<file path="src/rtl/boton_antirrebote.sv">
// rtl/boton_antirrebote.sv - two-flop synchronizer plus counter-qualified debounce FSM
// Emits a debounced level and a one-cycle strobe on each accepted press.
module boton_antirrebote #(
   parameter int STABLE_CYCLES = 100000,
   parameter int CNT_W         = $clog2(STABLE_CYCLES)
) (
   input  logic clk,
   input  logic reset_n_i,
   input  logic boton_i,
   output logic nivel_o,
   output logic pulso_o
);

   typedef enum logic [1:0] {
      BAJO        = 2'd0,
      VALIDA_ALTO = 2'd1,
      ALTO        = 2'd2,
      VALIDA_BAJO = 2'd3
   } estado_t;

   localparam logic [CNT_W-1:0] CNT_MAX = CNT_W'(STABLE_CYCLES - 1);
   localparam logic [CNT_W-1:0] CNT_UNO = CNT_W'(1);

   logic             sync1_q, sync1_d;
   logic             sync2_q, sync2_d;
   estado_t          estado_q, estado_d;
   logic [CNT_W-1:0] cnt_q, cnt_d;
   logic             nivel_q, nivel_d;
   logic             pulso_q, pulso_d;

   always_ff @(posedge clk or negedge reset_n_i) begin
      if (!reset_n_i) begin
         sync1_q  <= 1'b0;
         sync2_q  <= 1'b0;
         estado_q <= BAJO;
         cnt_q    <= '0;
         nivel_q  <= 1'b0;
         pulso_q  <= 1'b0;
      end else begin
         sync1_q  <= sync1_d;
         sync2_q  <= sync2_d;
         estado_q <= estado_d;
         cnt_q    <= cnt_d;
         nivel_q  <= nivel_d;
         pulso_q  <= pulso_d;
      end
   end

   always_comb begin
      sync1_d  = boton_i;
      sync2_d  = sync1_q;
      estado_d = estado_q;
      cnt_d    = cnt_q;
      nivel_d  = nivel_q;
      pulso_d  = 1'b0;

      // Any sample that disagrees with the candidate level drops back to the stable state
      case (estado_q)
         BAJO: begin
            if (sync2_q) begin
               estado_d = VALIDA_ALTO;
               cnt_d    = CNT_UNO;
            end
         end
         VALIDA_ALTO: begin
            if (!sync2_q) begin
               estado_d = BAJO;
               cnt_d    = '0;
            end else if (cnt_q == CNT_MAX) begin
               estado_d = ALTO;
               cnt_d    = '0;
               nivel_d  = 1'b1;
               pulso_d  = 1'b1;
            end else begin
               cnt_d = cnt_q + CNT_UNO;
            end
         end
         ALTO: begin
            if (!sync2_q) begin
               estado_d = VALIDA_BAJO;
               cnt_d    = CNT_UNO;
            end
         end
         VALIDA_BAJO: begin
            if (sync2_q) begin
               estado_d = ALTO;
               cnt_d    = '0;
            end else if (cnt_q == CNT_MAX) begin
               estado_d = BAJO;
               cnt_d    = '0;
               nivel_d  = 1'b0;
            end else begin
               cnt_d = cnt_q + CNT_UNO;
            end
         end
         default: begin
            estado_d = BAJO;
            cnt_d    = '0;
            nivel_d  = 1'b0;
         end
      endcase
   end

   assign nivel_o = nivel_q;
   assign pulso_o = pulso_q;

endmodule

</file>
<file path="config.mk">
export PLATFORM = asap7
export DESIGN_NAME = boton_antirrebote
export DESIGN_NICKNAME = d
export VERILOG_FILES = /design/src/rtl/boton_antirrebote.sv
export SDC_FILE = /design/constraint.sdc
export NUM_CORES = 1
export LEC_CHECK = 0
export BUFFER_PORTS_ARGS = -buffer_cell BUFx2_ASAP7_75t_R
export CAP_MARGIN = 0
export CORE_MARGIN = 1
export CORE_UTILIZATION = 40
export CORNER = BC
export DETAILED_ROUTE_END_ITERATION = 8
export SYNTH_ARGS = -nofsm -noshare
export SYNTH_HDL_FRONTEND = slang
export SYNTH_SLANG_ARGS = --single-unit
</file>
<file path="constraint.sdc">
# times in ps, capacitances in fF
create_clock -name clk -period 420 [get_ports clk]
set_clock_uncertainty 5 [all_clocks]
set_input_delay 126 -clock clk [delete_from_list [all_inputs] [get_ports clk]]
set_output_delay 126 -clock clk [all_outputs]
set_load 5 [all_outputs]
</file>
==> flow_summary_export.csv, run 1 <==
group,metric,value,unit
status,outcome,"completed",
cells_and_area,postLayoutCoreUtil,47.9,%
clocking,ctsHoldBuffers,0,
timing,finalCritPeriodShare,59.4,%
logic_synthesis,yosys_warnings,1,
detailed_routing,drt_drc_violations_left,0,
timing,slew_headroom,77.1,%
logic_synthesis,ys_seq_area_share,48.3,%
critical_path,worst_setup_path_start_kind,"flip-flop",
global_routing,grt_max_degree,24,
logic_synthesis,synth_cell_type_count,28,
clocking,cts.sink_count,23,
logic_synthesis,synth_top_area_cell,"DFFASRHQNx1",
clocking,cts_buffer_depth,2,
timing,fin_setup_tns,0,ps
logic_synthesis,synth_area_leaders,"DFFASRHQNx1 (48%), AO21x1 (8.2%), INVx1 (5.6%), OR4x1 (4.0%), NOR2x1 (3.9%)",
clocking,clk_pin_slew,27,ps
clocking,worstSkewPairLatency,35,ps
detailed_routing,wl_per_cell,1.41,µm
place,dp_hpwl,217,µm
detailed_routing,drt_pass1_iterations,2,
critical_path,path_max_fanout,2,
cells_and_area,drive_gt1_share,16.1,%
clocking,cts_tree,"built",
pwr,vdd.ir_drop.worst,1380,µV
place,port_buffers,4,
cells_and_area,diodes,0,
logic_synthesis,synth_area,18.1,µm²
cells_and_area,nNetsFinal,159,
cells_and_area,final_cell_mix,"INVx1 (23), DFFASRHQNx1 (23), TIEHIx1 (23)",
global_routing,grt_pass1_vias,1091,
timing,max_slew.worst_pin.slew,73.4,ps
clocking,cts_setup_buffers,0,
detailed_routing,viasPerCell,5.82,
timing,fmax,4010,MHz
place,dp_cells,199,
pwr,powerDensity,4910,nW/µm²
timing,whs,26.3,ps
timing,slew_viol_final,0,
cells_and_area,area_growth,14.2,%
detailed_routing,ant_nets,0,
global_routing,overflow,0,
logic_synthesis,synth_top_area_share,48.3,%
detailed_routing,drt_iter0_drc,32,
timing,rsz0062_at_grt,"no",
clocking,cts_resized,0,
die,die_h,8.72,µm
logic_synthesis,syn_area_per_cell,0.140,µm²
die,start_util,42.0,%
critical_path,crit_type,"flip-flop to primary output",
worst_hold_path,worstHoldPathType,"flip-flop to flip-flop",
logic_synthesis,postSynthCellCount,129,
clocking,cts_root_buffer,"BUFx2",
critical_path,required,289,ps
global_routing,gr-usage-all-layers,4.95,%
logic_synthesis,synth_seq_cells,23,
clocking,htreeDepth,1,
pwr,power,101,µW
die,die_x,8.72,µm
cells_and_area,final_cells,203,
logic_synthesis,async_reset_ff_share,100,%
global_routing,grt_first_pass_wirelength,482,µm
die,die-area,76.0,µm²
timing,finalHoldViolations,0,
detailed_routing,route.vias.total,1181,
timing,finalSetupViolCount,0,
critical_path,cp_data_arrival_time,118,ps
pwr,leakagePower,0.00857,µW
logic_synthesis,synth_ff_type,"DFFASRHQNx1",
run,cap_viol_max_count,0,
clocking,cts_buffers,3,
detailed_routing,finalWirelength,286,µm
die,ios,5,
die,fp.coreArea,43.0,µm²
critical_path,crit_path_end_kind,"primary output",
timing,min_period,249,ps
die,rows,24,
place,place_congestion,0.489,
critical path, cell delays in order, from the launching register on:
cell	delay (ps)
DFFASRHQNx1	50
INVx1	12
BUFx2	21
per-stage QoR:
stage | setup WS (ps) | instance area, µm²
after floorplan | 218 | 19.0
after global placement | 199 | 20.3
after detailed placement | 197 | 20.3
after CTS | 170 | 20.6
after global routing | 166 | 20.6
final | 171 | 20.6
worst paths after layout:
kind | endpoint | startpoint | cells past startpoint | slack [ps]
worst max-delay path | nivel_o | nivel_o$_DFFE_PN0P_ | 2 | 171
worst min-delay path | sync2_q$_DFF_PN0_ | sync1_q$_DFF_PN0_ | 1 | 26
worst max register to register | cnt_q[8]$_DFFE_PN0P_ | estado_q[1]$_DFFE_PN0P_ | 5 | 191
worst min register to register | sync2_q$_DFF_PN0_ | sync1_q$_DFF_PN0_ | 1 | 26
max in group asynchronous | cnt_q[4]$_DFFE_PN0P_ | reset_n_i | 1 | 301
min in group asynchronous | cnt_q[7]$_DFFE_PN0P_ | reset_n_i | 1 | 92
cell usage after synthesis (all sizes together) (2+ instances only):
cell type,n
BUF,4
XNOR2,2
OR5,2
AND3,5
AO32,3
AND2,4
OAI21,3
AO21,17
OA21,4
OR2,4
OR4,7
NOR2,8
DFFASRHQN,23
OA211,2
NAND2,3
OR3,4
AO221,3
INV,23
AND4,2
AND5,2
routing by layer:
layer / global-route usage (%) / part of all wire, % / vias to the layer above / routed length (µm)
M4: 1.39 / 6.3 / 7 / 18
M6: 0 / 0 / 0 / 0
M7: 0 / 0 / - / 0
M5: 1.40 / 1.7 / 0 / 5
M1: - / - / 475 / -
M2: 11.2 / 40 / 654 / 115
M3: 10.1 / 51 / 45 / 147
power by group:
group | switching, µW | internal, µW
Sequential | 1.62 | 50.2
Combinational | 8.81 | 4.32
Clock | 23.6 | 12.8
state kept, by name, summed over array words and instances, names as in the netlist:
| name | count |
|---|---|
| sync1_q | 1 |
| sync2_q | 1 |
| cnt_q | 17 |
| estado_q | 2 |
| pulso_o | 1 |
| nivel_o | 1 |
cell families after synthesis:
logic type | share of synthesized area, %
XOR/XNOR | 1.86
buffers and inverters | 7.67
AND/OR/NAND/NOR | 21.3
AO/OA/AOI/OAI | 20.7
flip-flops | 48.3
other | 0.242
layout make-up:
cell class,count,area [µm²]
fill,237,22.4
sequential,23,8.72
multi-input combinational,78,7.92
tap,48,1.40
inverter,23,1.01
tie,23,1.01
clock buffer,4,0.292
timing repair buffer,4,0.292
Power figures use the tool's default switching activity.
==> run 2, diff against run 1 <==
==> constraint.sdc (replaced) <==
# times in ps, capacitances in fF
create_clock -name clk -period 230 [get_ports clk]
set_clock_uncertainty 5 [all_clocks]
set_input_delay 69 -clock clk [delete_from_list [all_inputs] [get_ports clk]]
set_output_delay 69 -clock clk [all_outputs]
set_load 5 [all_outputs]
==> run 2 against run 1 <==
Against the previous run:
- register-to-register slack lost 180 ps
- critical path depth grew 3
- utilization grew 0.98 points
- critical path type is now flip-flop to flip-flop
- largest power group unchanged
- via count grew 5.0%
- hold slack lost 2.7 ps
- wire length grew 2.8%
- sequential share of layout area shrank 0.85 points
- total power grew 110%
- flip-flop and latch count is the same
- clock power grew to 2.6 times the previous value
- count of clock-buffer cells in the layout is the same
==> flow_summary_export.csv, run 2 (synthesis gave the netlist of run 1 again) <==
group,metric,value,unit
place,place_congestion,0.493,
cells_and_area,drive_gt1_share,17.7,%
timing,finalCritPeriodShare,94.0,%
clocking,cts_root_buffer,"BUFx2",
critical_path,crit_type,"flip-flop to flip-flop",
clocking,clk_pin_slew,29,ps
place,port_buffers,4,
detailed_routing,drt_drc_violations_left,0,
timing,fmax,4630,MHz
cells_and_area,top_regs,"cnt_q: 17 flops, estado_q: 2 flops",
timing,rsz0062_at_grt,"no",
timing,slew_headroom,77.2,%
timing,finalSetupViolCount,0,
cells_and_area,largest_register_ffs,17,
global_routing,grt_first_pass_wirelength,494,µm
cells_and_area,nFillCells,231,
worst_hold_path,worstHoldPathType,"primary input to flip-flop",
detailed_routing,wl_per_cell,1.43,µm
die,die_x,8.72,µm
clocking,htreeDepth,1,
detailed_routing,drt_iter0_drc,35,
cells_and_area,seqCellArea,8.72,µm²
pwr,powerDensity,10100,nW/µm²
clocking,cts.sink_count,23,
critical_path,crit_chain,"OR5x1, OR3x2, NOR2x1, AND5x1, AO21x1",
detailed_routing,drt_pass1_iterations,4,
global_routing,grt_max_degree,24,
die,fp.coreArea,43.0,µm²
global_routing,grt_pass1_vias,1189,
cells_and_area,final_cells,206,
die,start_util,42.0,%
timing,worst_slack,13.8,ps
critical_path,crit_path_top_delay_cell,"DFFASRHQNx1",
clocking,cts_setup_buffers,0,
place,dp_hpwl,222,µm
place,dp_cells,202,
die,die_h,8.72,µm
cells_and_area,nNetsFinal,162,
detailed_routing,viasPerCell,6.02,
global_routing,overflow,0,
pwr,leakagePower,0.00914,µW
global_routing,gr-usage-all-layers,4.99,%
cells_and_area,final_cell_mix,"INVx1 (23), DFFASRHQNx1 (23), TIEHIx1 (23)",
critical_path,reg2reg_from,"cnt_q[3]$_DFFE_PN0P_",
detailed_routing,finalWirelength,294,µm
critical_path,required,249,ps
clocking,cts_tree,"built",
timing,min_period,216,ps
run,cap_viol_max_count,0,
critical_path,worst_setup_path_start_kind,"flip-flop",
clocking,worstSkewPairLatency,36,ps
critical_path,startpoint,"cnt_q[3]$_DFFE_PN0P_",
clocking,cts_resized,0,
die,ios,5,
critical_path,slowest_delay,54,ps
critical_path,path_max_fanout,7,
clocking,cts_buffers,3,
timing,slew_viol_final,0,
clocking,cts_buffer_depth,2,
detailed_routing,route.vias.total,1240,
timing,fin_setup_tns,0,ps
status,outcome,"completed",
critical_path,cp_data_arrival_time,235,ps
die,rows,24,
clocking,ctsHoldBuffers,0,
cells_and_area,postLayoutCoreUtil,48.9,%
timing,max_slew.worst_pin.slew,73.0,ps
worst_hold_path,hold_start,"boton_i",
critical_path,crit_path_end_kind,"flip-flop",
cells_and_area,multiInputGateArea,7.92,µm²
pwr,vdd.ir_drop.worst,2120,µV
place,pre_cts_ws,19.5,ps
timing,finalHoldViolations,0,
die,die-area,76.0,µm²
cells_and_area,diodes,0,
cells_and_area,top_register,"cnt_q",
detailed_routing,ant_nets,0,
cells_and_area,area_growth,16.5,%
-- run 2: changes by cell type in the layout (fill, tap and decap cells not counted), sizes merged --
cell	previous run	this run
BUF	8	11
-- run 2: worst paths after layout --
check,endpoint,slack (ps),cells after the start
worst max-delay path,cnt_q[14]$_DFFE_PN0P_,14,5
max in group asynchronous,cnt_q[1]$_DFFE_PN0P_,169,1
min in group asynchronous,cnt_q[11]$_DFFE_PN0P_,33,1
worst min register to register,sync2_q$_DFF_PN0_,27,1
worst max register to register,cnt_q[14]$_DFFE_PN0P_,14,5
worst min-delay path,sync1_q$_DFF_PN0_,24,1
-- run 2: critical path, delay by kind of cell, from the launching register on --
kind | cells | cell delay [ps]
compound gates | 1 | 12
flops | 1 | 54
simple gates | 4 | 132
-- run 2: layout make-up --
class	instances	area share, %
flip-flops and latches	23	41.4
multi-input cells	78	37.6
well taps	48	6.65
inverters	23	4.78
tie cells	23	4.78
repair buffers	7	2.63
clock buffers	4	2.15
-- run 2: through the flow --
stage	hold WS (ps)	cell area (µm²)	power [µW]
6_report	23.6	21.1	213
3_3_place_gp	26.7	20.6	122
2_1_floorplan	25.8	19.0	117
3_5_place_dp	27.2	20.6	122
5_1_grt	22.0	21.1	219
4_1_cts	23.4	21.1	214
-- run 2: per-layer routing --
layer	vias to the layer above	share of wire, %	routed length (µm)	track usage (%)
M7	-	0	0	0
M6	0	0	0	0
M5	0	1.4	4	1.40
M4	8	5.1	15	1.07
M3	52	54	160	11.1
M2	699	38	113	10.4
M1	481	-	-	-
-- run 2: report_power, final --
| group | switching [µW] | internal, µW |
|---|---|---|
| combinational | 16.3 | 8.29 |
| sequential | 2.96 | 91.7 |
| clock | 46.1 | 47.3 |
==> run 3, diff against run 2 <==
--- a/config.mk
+++ b/config.mk
@@ -7,9 +7,11 @@
 export LEC_CHECK = 0
 export BUFFER_PORTS_ARGS = -buffer_cell BUFx2_ASAP7_75t_R
 export CAP_MARGIN = 0
+export CORE_ASPECT_RATIO = 0.6
 export CORE_MARGIN = 1
 export CORE_UTILIZATION = 40
 export CORNER = BC
+export CTS_BUF_LIST = BUFx4_ASAP7_75t_R BUFx8_ASAP7_75t_R BUFx16f_ASAP7_75t_R
 export DETAILED_ROUTE_END_ITERATION = 8
 export SYNTH_ARGS = -nofsm -noshare
 export SYNTH_HDL_FRONTEND = slang
==> run 3 against run 2 <==
Against the previous run:
- total power decreased by 2.6%
- register-to-register slack about the same
- wire length increased by 2.4%
- clock power decreased by 6.4%
- largest power group unchanged
==> flow_summary_export.csv, run 3 (synthesis gave the netlist of run 1 again) <==
group,metric,value,unit
critical_path,crit_type,"flip-flop to flip-flop",
clocking,ctsHoldBuffers,0,
cells_and_area,nFillCells,235,
worst_hold_path,worstHoldPathType,"primary input to flip-flop",
clocking,cts_root_buffer,"BUFx4",
cells_and_area,diodes,0,
timing,slew_viol_final,0,
place,dp_hpwl,225,µm
cells_and_area,multiInputGateArea,7.92,µm²
detailed_routing,viasPerCell,6.42,
clocking,htreeDepth,1,
cells_and_area,drive_gt1_share,17.7,%
timing,finalSetupViolCount,0,
detailed_routing,drt_drc_violations_left,0,
detailed_routing,wl_per_cell,1.55,µm
timing,slew_headroom,77.3,%
cells_and_area,final_cell_mix,"INVx1 (23), DFFASRHQNx1 (23), TIEHIx1 (23)",
global_routing,overflow,0,
cells_and_area,top_register,"cnt_q",
clocking,worstSkewPairLatency,40,ps
timing,rsz0062_at_grt,"no",
pwr,p_int,142,µW
clocking,cts_setup_buffers,0,
cells_and_area,final_cells,194,
pwr,p_clk_share,42.2,%
timing,fin_setup_tns,0,ps
pwr,switchingPower,65.2,µW
pwr,comb_power_share,11.9,%
die,ios,5,
place,port_buffers,4,
timing,finalHoldViolations,0,
clocking,cts.sink_count,23,
die,die_h,7.21,µm
die,die-area,76.9,µm²
global_routing,grt_first_pass_wirelength,515,µm
status,outcome,"completed",
clocking,cts_tree,"built",
critical_path,worst_setup_path_start_kind,"flip-flop",
pwr,vdd.ir_drop.worst,3470,µV
cells_and_area,nNetsFinal,162,
run,cap_viol_max_count,0,
critical_path,r2r_slack,15,ps
cells_and_area,seqCellArea,8.72,µm²
critical_path,cp_data_arrival_time,237,ps
timing,finalCritPeriodShare,93.4,%
place,dp_cells,190,
global_routing,gr-usage-all-layers,5.33,%
critical_path,crit_path_end_kind,"flip-flop",
detailed_routing,route.vias.total,1246,
die,start_util,43.0,%
cells_and_area,area_growth,14.4,%
detailed_routing,finalWirelength,301,µm
timing,max_slew.worst_pin.slew,72.7,ps
place,placedInstanceArea,20.3,µm²
place,pre_cts_ws,18.9,ps
pwr,pwr-share-seq,45.9,%
place,place_congestion,0.511,
critical_path,required,252,ps
global_routing,grt_pass1_vias,1115,
detailed_routing,ant_nets,0,
critical_path,path_max_fanout,7,
timing,fmax,4650,MHz
clocking,cts_buffers,3,
die,fp.coreArea,42.0,µm²
pwr,leakagePower,0.00908,µW
cells_and_area,largest_register_ffs,17,
global_routing,grt_max_degree,24,
timing,worst_slack,15.2,ps
clocking,cts_resized,0,
clocking,clk_pin_slew,19,ps
detailed_routing,drt_iter0_drc,25,
cells_and_area,fin_area,20.7,µm²
detailed_routing,drt_pass1_iterations,3,
clocking,cts_buffer_depth,2,
cells_and_area,top_regs,"cnt_q: 17 flops, estado_q: 2 flops",
die,die_x,10.7,µm
pwr,p_sw_share,31.5,%
die,rows,18,
timing,min_period,215,ps
pwr,powerDensity,10000,nW/µm²
## run 3: changes by cell type in the layout (fill, tap and decap cells not counted)
cell    previous run  this run
BUFx12             1         0
BUFx4              0         4
BUFx2              7         4
## run 3: path summary, 6_finish.rpt
path,startpoint,endpoint,cells past startpoint
setup / recovery,cnt_q[4]$_DFFE_PN0P_,cnt_q[14]$_DFFE_PN0P_,5
hold / removal,boton_i,sync1_q$_DFF_PN0_,1
setup reg to reg,cnt_q[4]$_DFFE_PN0P_,cnt_q[14]$_DFFE_PN0P_,5
hold reg to reg,sync1_q$_DFF_PN0_,sync2_q$_DFF_PN0_,1
max in group asynchronous,reset_n_i,cnt_q[7]$_DFFE_PN0P_,1
min in group asynchronous,reset_n_i,estado_q[1]$_DFFE_PN0P_,1
## run 3: per-stage QoR
stage	power, µW	hold slack [ps]	utilization, %
2_1_floorplan	117	25.8	-
3_3_place_gp	122	26.5	48.2
3_5_place_dp	122	26.6	48.2
4_1_cts	209	20.8	49.2
5_1_grt	213	19.7	49.2
6_report	207	20.6	49.2
## run 3: layout make-up
| class | count | share of cell area [%] |
|---|---|---|
| repair buffers | 7 | 2.68 |
| clock buffers | 4 | 1.98 |
| well taps | 36 | 5.08 |
| multi-input cells | 78 | 38.3 |
| inverters | 23 | 4.87 |
| tie cells | 23 | 4.87 |
| flip-flops and latches | 23 | 42.2 |
## run 3: power by group through the flow
stage | Sequential (µW) | Combinational (µW) | Clock (µW)
6_report | 95.1 | 24.6 | 87.4
5_1_grt | 95.2 | 26.3 | 91.4
4_1_cts | 95.1 | 24.6 | 89.3
3_5_place_dp | 97.9 | 24.5 | 0
3_3_place_gp | 97.8 | 24.2 | 0
2_1_floorplan | 97.4 | 19.9 | 0
## run 3: layer usage
layer  wire length (µm)  vias up  global-route usage, %
M7                    0        -                      0
M6                    0        0                      0
M5                    3        0                  0.750
M4                   19        5                   1.92
M3                  141       47                   10.6
M2                  137      713                   12.6
M1                    -      481                      -
## run 3: worst max-delay path: stages, from the launching register on
cell,delay (ps)
DFFASRHQNx1,51
OR5x1,51
OR3x2,38
NOR2x1,11
AND5x1,31
AO21x1,12
